**src/rtl/instr_loader_pkg.sv**
```systemverilog
// instr_pkg: instruction word layout, loader states and ALU command limit shared by the loader files.
package instr_pkg;
    localparam int OP_W = 12;
    localparam int CMD_W = 4;
    localparam int WORD_W = 32;
    localparam logic [CMD_W-1:0] CMD_MAX = 4'd6;
    typedef enum logic [1:0] {LOAD, RUN, DONE} state_t;
    // Word layout: op1 [31:20], op2 [19:8], cmd [7:4], zero nibble [3:0]
    function automatic logic [WORD_W-1:0] pack_word(input logic [OP_W-1:0] op1, input logic [OP_W-1:0] op2,
                                                    input logic [CMD_W-1:0] cmd);
        return {op1, op2, cmd, 4'b0000};
    endfunction
endpackage

```
**src/rtl/instr_loader_if.sv**
```systemverilog
// instr_loader_if: valid/ready write channel carrying one ALU operation (op1, op2, cmd).
interface instr_loader_if;
    import instr_pkg::*;
    logic wr_valid;
    logic wr_ready;
    logic [OP_W-1:0] wr_op1;
    logic [OP_W-1:0] wr_op2;
    logic [CMD_W-1:0] wr_cmd;
    modport master (output wr_valid, wr_op1, wr_op2, wr_cmd, input wr_ready);
    modport slave (input wr_valid, wr_op1, wr_op2, wr_cmd, output wr_ready);
endinterface

```
**src/rtl/instr_loader_mem.sv**
```systemverilog
// instr_mem: DEPTH x 32 synchronous RAM, one write port and one registered read port with sync clear.
module instr_mem
    import instr_pkg::*;
#(
    parameter int DEPTH = 100,
    parameter int IW = 7
) (
    input  logic              clk,
    input  logic              clr,
    input  logic              we,
    input  logic [IW-1:0]     waddr,
    input  logic [WORD_W-1:0] wdata,
    input  logic              re,
    input  logic [IW-1:0]     raddr,
    output logic [WORD_W-1:0] rdata
);
    logic [WORD_W-1:0] r_mem [DEPTH];
    always_ff @(posedge clk) begin
        if (we) r_mem[waddr] <= wdata;
    end
    // Only the read register clears; stored words survive reset
    always_ff @(posedge clk) begin
        if (clr) rdata <= '0;
        else if (re) rdata <= r_mem[raddr];
    end
endmodule

```
**src/rtl/instr_loader.sv**
```systemverilog
// instr_loader: packs ALU operations into 32-bit words, stores them, and plays them back one per enable.
// Optional CMD_CHECK_EN: consume but drop writes with cmd > CMD_MAX and raise sticky rej.
module instr_loader
    import instr_pkg::*;
#(
    parameter int DEPTH = 100,
    parameter int AW = 8,
    parameter int LOOP = 0
) (
    input  logic              clk,
    input  logic              rst,
    input  logic              clr,
    instr_loader_if.slave     wr,
    input  logic              start,
    input  logic              enable,
    output logic [WORD_W-1:0] data,
    output logic              data_valid,
    output logic [AW-1:0]     count,
    output logic              full,
    output logic              done,
    output logic              rej
);
    localparam int IW = (DEPTH > 1) ? $clog2(DEPTH) : 1;
    state_t r_state, w_state_nxt;
    logic [AW:0] r_count;
    logic [IW-1:0] r_wr_ptr, r_rd_ptr;
    logic r_data_valid;
    logic w_clr, w_acc, w_store, w_go, w_re, w_last;
    assign w_clr = rst || clr;
    // One spare count bit so full is reachable even when DEPTH == 2**AW
    assign full = r_count == (AW+1)'(DEPTH);
    assign wr.wr_ready = (r_state == LOAD) && !full;
    assign w_acc = wr.wr_valid && wr.wr_ready;
`ifdef CMD_CHECK_EN
    logic r_rej;
    assign w_store = w_acc && (wr.wr_cmd <= CMD_MAX);
    assign rej = r_rej;
    always_ff @(posedge clk) begin
        if (w_clr) r_rej <= 1'b0;
        else if (w_acc && !w_store) r_rej <= 1'b1;
    end
`else
    assign w_store = w_acc;
    assign rej = 1'b0;
`endif
    assign w_go = start && ((r_state != LOAD) || (r_count != '0) || w_store);
    assign w_re = (r_state == RUN) && enable && !start;
    assign w_last = r_rd_ptr == IW'(r_count - 1'b1);
    assign done = r_state == DONE;
    assign data_valid = r_data_valid;
    assign count = r_count[AW-1:0];
    always_ff @(posedge clk) begin
        if (w_clr) r_state <= LOAD;
        else r_state <= w_state_nxt;
    end
    always_comb begin
        w_state_nxt = r_state;
        w_state_nxt = w_go ? RUN : (w_re && w_last && LOOP == 0) ? DONE : r_state;
    end
    always_ff @(posedge clk) begin
        if (w_clr) begin
            r_count <= '0;
            r_wr_ptr <= '0;
            r_rd_ptr <= '0;
            r_data_valid <= 1'b0;
        end else begin
            r_data_valid <= w_re;
            if (w_store) begin
                r_wr_ptr <= r_wr_ptr + 1'b1;
                r_count <= r_count + 1'b1;
            end
            if (w_go) r_rd_ptr <= '0;
            else if (w_re) r_rd_ptr <= w_last ? '0 : r_rd_ptr + 1'b1;
        end
    end
    instr_mem #(.DEPTH(DEPTH), .IW(IW)) u_mem (
        .clk   (clk),
        .clr   (w_clr),
        .we    (w_store),
        .waddr (r_wr_ptr),
        .wdata (pack_word(wr.wr_op1, wr.wr_op2, wr.wr_cmd)),
        .re    (w_re),
        .raddr (r_rd_ptr),
        .rdata (data)
    );
endmodule
```
**src/flat_wrapper.sv**
```systemverilog
// flat-port wrapper written by rule: the top's interface ports become plain ports
module instr_loader_flat import instr_pkg::*;
#(
    parameter int DEPTH = 100,
    parameter int AW = 8,
    parameter int LOOP = 0
)
  (clk, rst, clr, start, enable, data, data_valid, count, full, done, rej, wr_wr_valid, wr_wr_op1, wr_wr_op2, wr_wr_cmd, wr_wr_ready);
  instr_loader_if wr_i ();
  input  logic clk;
  input  logic rst;
  input  logic clr;
  input  logic start;
  input  logic enable;
  output logic [WORD_W-1:0] data;
  output logic data_valid;
  output logic [AW-1:0] count;
  output logic full;
  output logic done;
  output logic rej;
  input wire logic [$bits(wr_i.wr_valid)-1:0] wr_wr_valid;
  input wire logic [$bits(wr_i.wr_op1)-1:0] wr_wr_op1;
  input wire logic [$bits(wr_i.wr_op2)-1:0] wr_wr_op2;
  input wire logic [$bits(wr_i.wr_cmd)-1:0] wr_wr_cmd;
  output wire logic [$bits(wr_i.wr_ready)-1:0] wr_wr_ready;
  assign wr_i.wr_valid = wr_wr_valid;
  assign wr_i.wr_op1 = wr_wr_op1;
  assign wr_i.wr_op2 = wr_wr_op2;
  assign wr_i.wr_cmd = wr_wr_cmd;
  assign wr_wr_ready = wr_i.wr_ready;
  instr_loader #(.DEPTH(DEPTH), .AW(AW), .LOOP(LOOP)) u_core (.clk(clk), .rst(rst), .clr(clr), .wr(wr_i), .start(start), .enable(enable), .data(data), .data_valid(data_valid), .count(count), .full(full), .done(done), .rej(rej));
endmodule
```
**config.mk**
```make
export PLATFORM = asap7
export DESIGN_NAME = instr_loader_flat
export DESIGN_NICKNAME = d
export VERILOG_FILES = /design/src/rtl/instr_loader_pkg.sv /design/src/rtl/instr_loader_if.sv /design/src/rtl/instr_loader_mem.sv /design/src/rtl/instr_loader.sv /design/src/flat_wrapper.sv
export SDC_FILE = /design/constraint.sdc
export NUM_CORES = 2
export LEC_CHECK = 0
export BUFFER_PORTS_ARGS = -buffer_cell BUFx2_ASAP7_75t_R
export CAP_MARGIN = 25
export CORE_MARGIN = 1
export CORE_UTILIZATION = 25
export CORNER = BC
export CTS_BUF_LIST = BUFx16f_ASAP7_75t_R
export DETAILED_ROUTE_END_ITERATION = 8
export MAX_ROUTING_LAYER = M5
export PLACE_DENSITY = 0.45
export SYNTH_ARGS = -nofsm -noshare
export SYNTH_HDL_FRONTEND = slang
export SYNTH_HIERARCHICAL = 1
export SYNTH_MINIMUM_KEEP_SIZE = 0
export SYNTH_SLANG_ARGS = --single-unit
```
**constraint.sdc**
```tcl
# times in ps, capacitances in fF
create_clock -name clk -period 345 [get_ports clk]
set_input_delay 69 -clock clk [delete_from_list [all_inputs] [get_ports clk]]
set_output_delay 69 -clock clk [all_outputs]
set_load 2 [all_outputs]
```
# Word-level counts from Yosys, hierarchy flattened
# Memory sizes are Yosys's and may differ from the RTL's. A register that Yosys moved wholly into a read port is not among the register bits.
# Cells that the tools add are included.
# word_totals
regBits	58
n_memories	1
mem_bits_rw	2800
elab_cells	37
# op_classes
n_reduce_logical	16
mux	5
addsub	4
eq_ne	4
# mem_list
name	depth	word_bits	rd	rd_ports_with_merged_regs	write_ports	line	text
u_core.u_mem.r_mem	100	28	1	1	1	instr_loader_mem.sv:17	logic [WORD_W-1:0] r_mem [DEPTH];
# op_table
op	n
$add A7 B1 Y7 const B	2
$add A9 B1 Y9 const B	1
$eq A9 B7 Y1 const B	1
$reduce_bool A9 Y1	1
$eq A7 B7 Y1	1
$mux W7	1
$sub A7 B1 Y7 const B	1
$logic_and A1 B1 Y1	6
$mux W1	4
$reduce_bool A2 Y1	2
$logic_or A1 B1 Y1	3
$eq A2 B1 Y1 const B	1
$eq A2 B2 Y1 const B	1
$logic_not A1 Y1	2
$logic_not A2 Y1	1
$reduce_or A2 Y1	1

# Longest topological paths before layout
# logic_depth
ltp_word	7
mapped_depth	14

# By module
# Netlist, hierarchy kept.
# by_module_without_submodules
module	cells_per_inst	instances	seq_area_each_um2	area_each_um2
instr_mem	17024	1	942.451	2151.396
instr_loader	181	1	7.582	22.453

# Least setup slack after synthesis
# OpenSTA, ideal clock, no wires.
# synth_path
kind	register -> register
start	register u_core.r_count[0]
end	memory u_core/u_mem/r_mem[18][10] (netlist bit)
setup_time_ps	15.2
required_time_ps	329.8
slack_ps	16.8
t_arrival_ps	313.1
path_stages_with_launch	14
path_cell_list	DFFHQNx1 -> BUFx4f -> AND3x1 -> AND5x2 -> OR3x2 -> INVx1 -> AND2x2 -> AND3x1 -> BUFx2 -> AND2x2 -> BUFx2 -> BUFx2 -> NOR2x1 -> AO21x1
# synth_between
elab_chain_cells	6
# synth_rtl
item	line	text
start, declared	instr_loader.sv:25	logic [AW:0] r_count;
start signal, assigned	instr_loader.sv:70	r_count <= r_count + 1'b1;
$eq A9 B7 Y1	instr_loader.sv:31	assign full = r_count == (AW+1)'(DEPTH);
$logic_not A1 Y1	instr_loader.sv:32	assign wr.wr_ready = (r_state == LOAD) && !full;
$logic_and A1 B1 Y1	instr_loader.sv:32	
$logic_and A1 B1 Y1	instr_loader.sv:33	assign w_acc = wr.wr_valid && wr.wr_ready;
net u_core.w_acc	instr_loader.sv:28	logic w_clr, w_acc, w_store, w_go, w_re, w_last;
$mux W1	instr_loader_mem.sv:19	if (we) r_mem[waddr] <= wdata;
$mux W1 (implied by the code)	instr_loader_mem.sv:19	
end, declared	instr_loader_mem.sv:17	
# The timed path passes the listed nets, and every way through them passes these cells.

==> metrics <==
routed wire length=roughly 73000 microns; HPWL Detailed=between 40000 and 50000 microns; Max Clk Rate=around 2800 MHz; leading area contributor after synthesis=DFFHQNx1; P per Cell Area=between 10000 and 15000 nW/um^2; mean post-synth cell area=about 0.13 sq um; Num CTS Buffers=~190; sequential fraction of the synthesis area=0.437; Horiz. Die Dim=about 95 microns; Cell Chain, Critical Path=INVx5 -> BUFx12f -> BUFx12f -> BUFx6f -> BUFx12f -> BUFx12f -> BUFx12f -> NAND2x1 -> OA211x2 -> OR3x1 -> OA211x2 -> AO21x1 -> AO221x1 -> AOI21x1 -> AOI221x1; critical path class=reg2reg; routed len/inst=~4.0 microns; synth-to-layout area growth=6.31%; Clock Sinks=between 3000 and 4000; final net count=~17000; initial core utilization=0.250; Worst Path Max Fanout=7; Place WS=-33.1 ps; max layer used=M5; Worst Path Required=about 440 ps; Top FF cell, synth=DFFHQNx1; largest net degree at the start of global routing=101; RSZ-0062 raised after global routing=yes; M3 Wirelength=35300 microns; Mapped Area=about 2200 sq um; final hold violations=0; Skew-Pair Late Insertion Delay=between 100 and 150 ps; Synth Instances=approximately 17000; wire length on M2=roughly 32000 microns; Finished Cell Area=2310 sq um; Most Frequent Cell on Critical Path=BUFx12f; Synth cell types=between 40 and 50; asr flop ratio synth=0; max cap viols=0; initial drt markers=a little under 4000; RePlAce Congestion=between 0.6 and 0.7; CP max-delay cell=DFFHQNx1; Die Y=about 95 microns; Max IR drop VDD=~7.6 mV; setup ws final=-17.3 ps; CP peak stage delay=~49 ps; IO buf count=77; count leader, synth=AO21x1; via count=~150k; DIE AREA=around 9100 sq um; Site Rows=about 350; synth warn=34; Hold Crit Class=in2reg; Hold Slack=around 36 ps; Tot GR Track Use=0.120; CTS tree=built; DRT antenna net count=0; crit path launch type=flip-flop; failing checks=slew limit, setup timing; final core utilization=0.266; clock skew=around 13 ps; Synth top area share=0.437; Final Setup Violations=29; clock slew at reported path FFs=around 14 ps; Period minus WS final=about 360 ps; Critical Path End Type=flip-flop; CTS max path bufs=4; TritonRoute pass-1 iters=5; Post-route DRC=0; Final Non-Filler Cells=18391; Synth Register Bits=about 3300; largest cells by area after synthesis=DFFHQNx1 44%, AO21x1 15%, NOR2x1 13%, OA211x2 6.2%, BUFx2 5.2%; total gr overflow=0; period utilisation layout=1.05; worst rel slew slack=-0.333; first-pass GRT wire length=between 90000 and 100000 microns; DP Area=2210 sq um; vias per inst=approximately 8.4; number of global-route vias before repair=approximately 130k; H-tree depth=4; core footprint=8680 sq um; buffers and inverters on the worst path=7; LEAKAGE=between 1500 and 2000 nW; dpl cells=around 18000; Ant. Diodes=0; CP top delay family=compound AO/OA/AOI/OAI gates; synth cell count leaders=3785 x AO21x1, 3258 x DFFHQNx1, 3220 x NOR2x1; Final Max Tran Viols=around 140; share of cells above drive strength 1=0.227; worst path arrival time=456 ps; measured slew at the worst slew-check pin=roughly 430 ps; outcome=finished, violations left; I/O pin total=79; root buffer cell=BUFx16f; M4 wire len=just under 5000 microns
## final timing paths
check | cells after the start | end | from | slack (ps)
setup / recovery | 15 | u_core/u_mem/rdata[17]$_SDFFE_PP0P_ | u_core/r_rd_ptr[0]$_SDFFE_PP0P_ | -17
hold / removal | 4 | u_core/u_mem/r_mem[97][16]$_DFFE_PP_ | wr_wr_op2[8] | 36
setup reg to reg | 15 | u_core/u_mem/rdata[17]$_SDFFE_PP0P_ | u_core/r_rd_ptr[0]$_SDFFE_PP0P_ | -17
hold reg to reg | 2 | u_core/u_mem/r_mem[78][16]$_DFFE_PP_ | u_core/u_mem/r_mem[78][16]$_DFFE_PP_ | 48
## cell type report
type / instances / area, sq um
clock buffer: 201 / 64.5
clock inverter: 134 / 9.83
fill: 37819 / 6370
inverter: 1008 / 44.7
multi-input combinational: 11206 / 1050
sequential: 3258 / 950
tap: 1210 / 35.3
tie: 5 / 0.219
timing repair buffer: 1367 / 155
timing repair inverter: 2 / 0.146
## state kept, by name (all words and copies together) (netlist names)
register / count
u_core/u_mem/r_mem: 3200
u_core/u_mem/rdata: 32
u_core/r_wr_ptr: 7
u_core/data_valid: 1
u_core/r_rd_ptr: 7
u_core/r_state: 2
u_core/r_count: 9
## layout by cell type (no fill, tap or decap), types with 26 or more instances in the layout
master	n
AO221x1	30
AO32x1	29
BUFx3	728
BUFx2	119
AOI211x1	153
AO21x1	3778
OA33x2	60
INVx1	1026
OR4x1	127
OA21x2	96
OR2x2	252
NAND2x1	1082
INVx2	74
AOI21x1	26
BUFx16f	201
BUFx6f	419
BUFx12f	59
AND2x2	514
AO33x2	29
DFFHQNx1	3257
OAI21x1	124
OR3x1	223
AND3x1	130
NOR2x1	3214
OA211x2	1164
## stage by stage
step	total power (W)	setup TNS, ps
2_1_floorplan	0.0158	0
3_3_place_gp	0.0161	-538
3_5_place_dp	0.0161	-430
4_1_cts	0.0268	-57.2
5_1_grt	0.0272	-452
6_report	0.0267	-304
## metal layers
layer	track usage	up-vias
M1	-	56754
M2	0.225	89793
M3	0.190	6551
M4	0.0184	574
M5	0.0125	0
M6	-	0
M7	-	-
## cells by family (layout without fill, tap and decap cells)
group,after synthesis,after routing,share of synthesized area
XOR/XNOR,16,16,0.00118
other,1,5,0.0000201
buffers and inverters,2740,2712,0.0804
AND/OR/NAND/NOR,5651,5651,0.229
flip-flops,3258,3258,0.437
AO/OA/AOI/OAI,5539,5539,0.252
## report_power, final
part           total (W)  switching, W  internal [W]
Combinational    0.00109      0.000638      0.000449
Sequential        0.0145      0.000114        0.0144
Clock             0.0111       0.00558       0.00548
Total             0.0267       0.00633        0.0204
## timing repair
item / 4_1_cts / 5_1_grt
hold endpoints to repair: 196 / 0
hold buffers: 42 / 0
setup buffers: 31 / 40
gates cloned: 15 / 11
resized for setup: 116 / 113
pin swaps: 42 / 101
setup endpoints to repair: 33 / 304
## tightest hold or removal path, delay by kind of cell
| kind | cells | cell delay [ps] |
|---|---|---|
| buf+inv | 3 | 57 |
| compound gates | 1 | 19 |
Power figures use the tool's default switching activity.
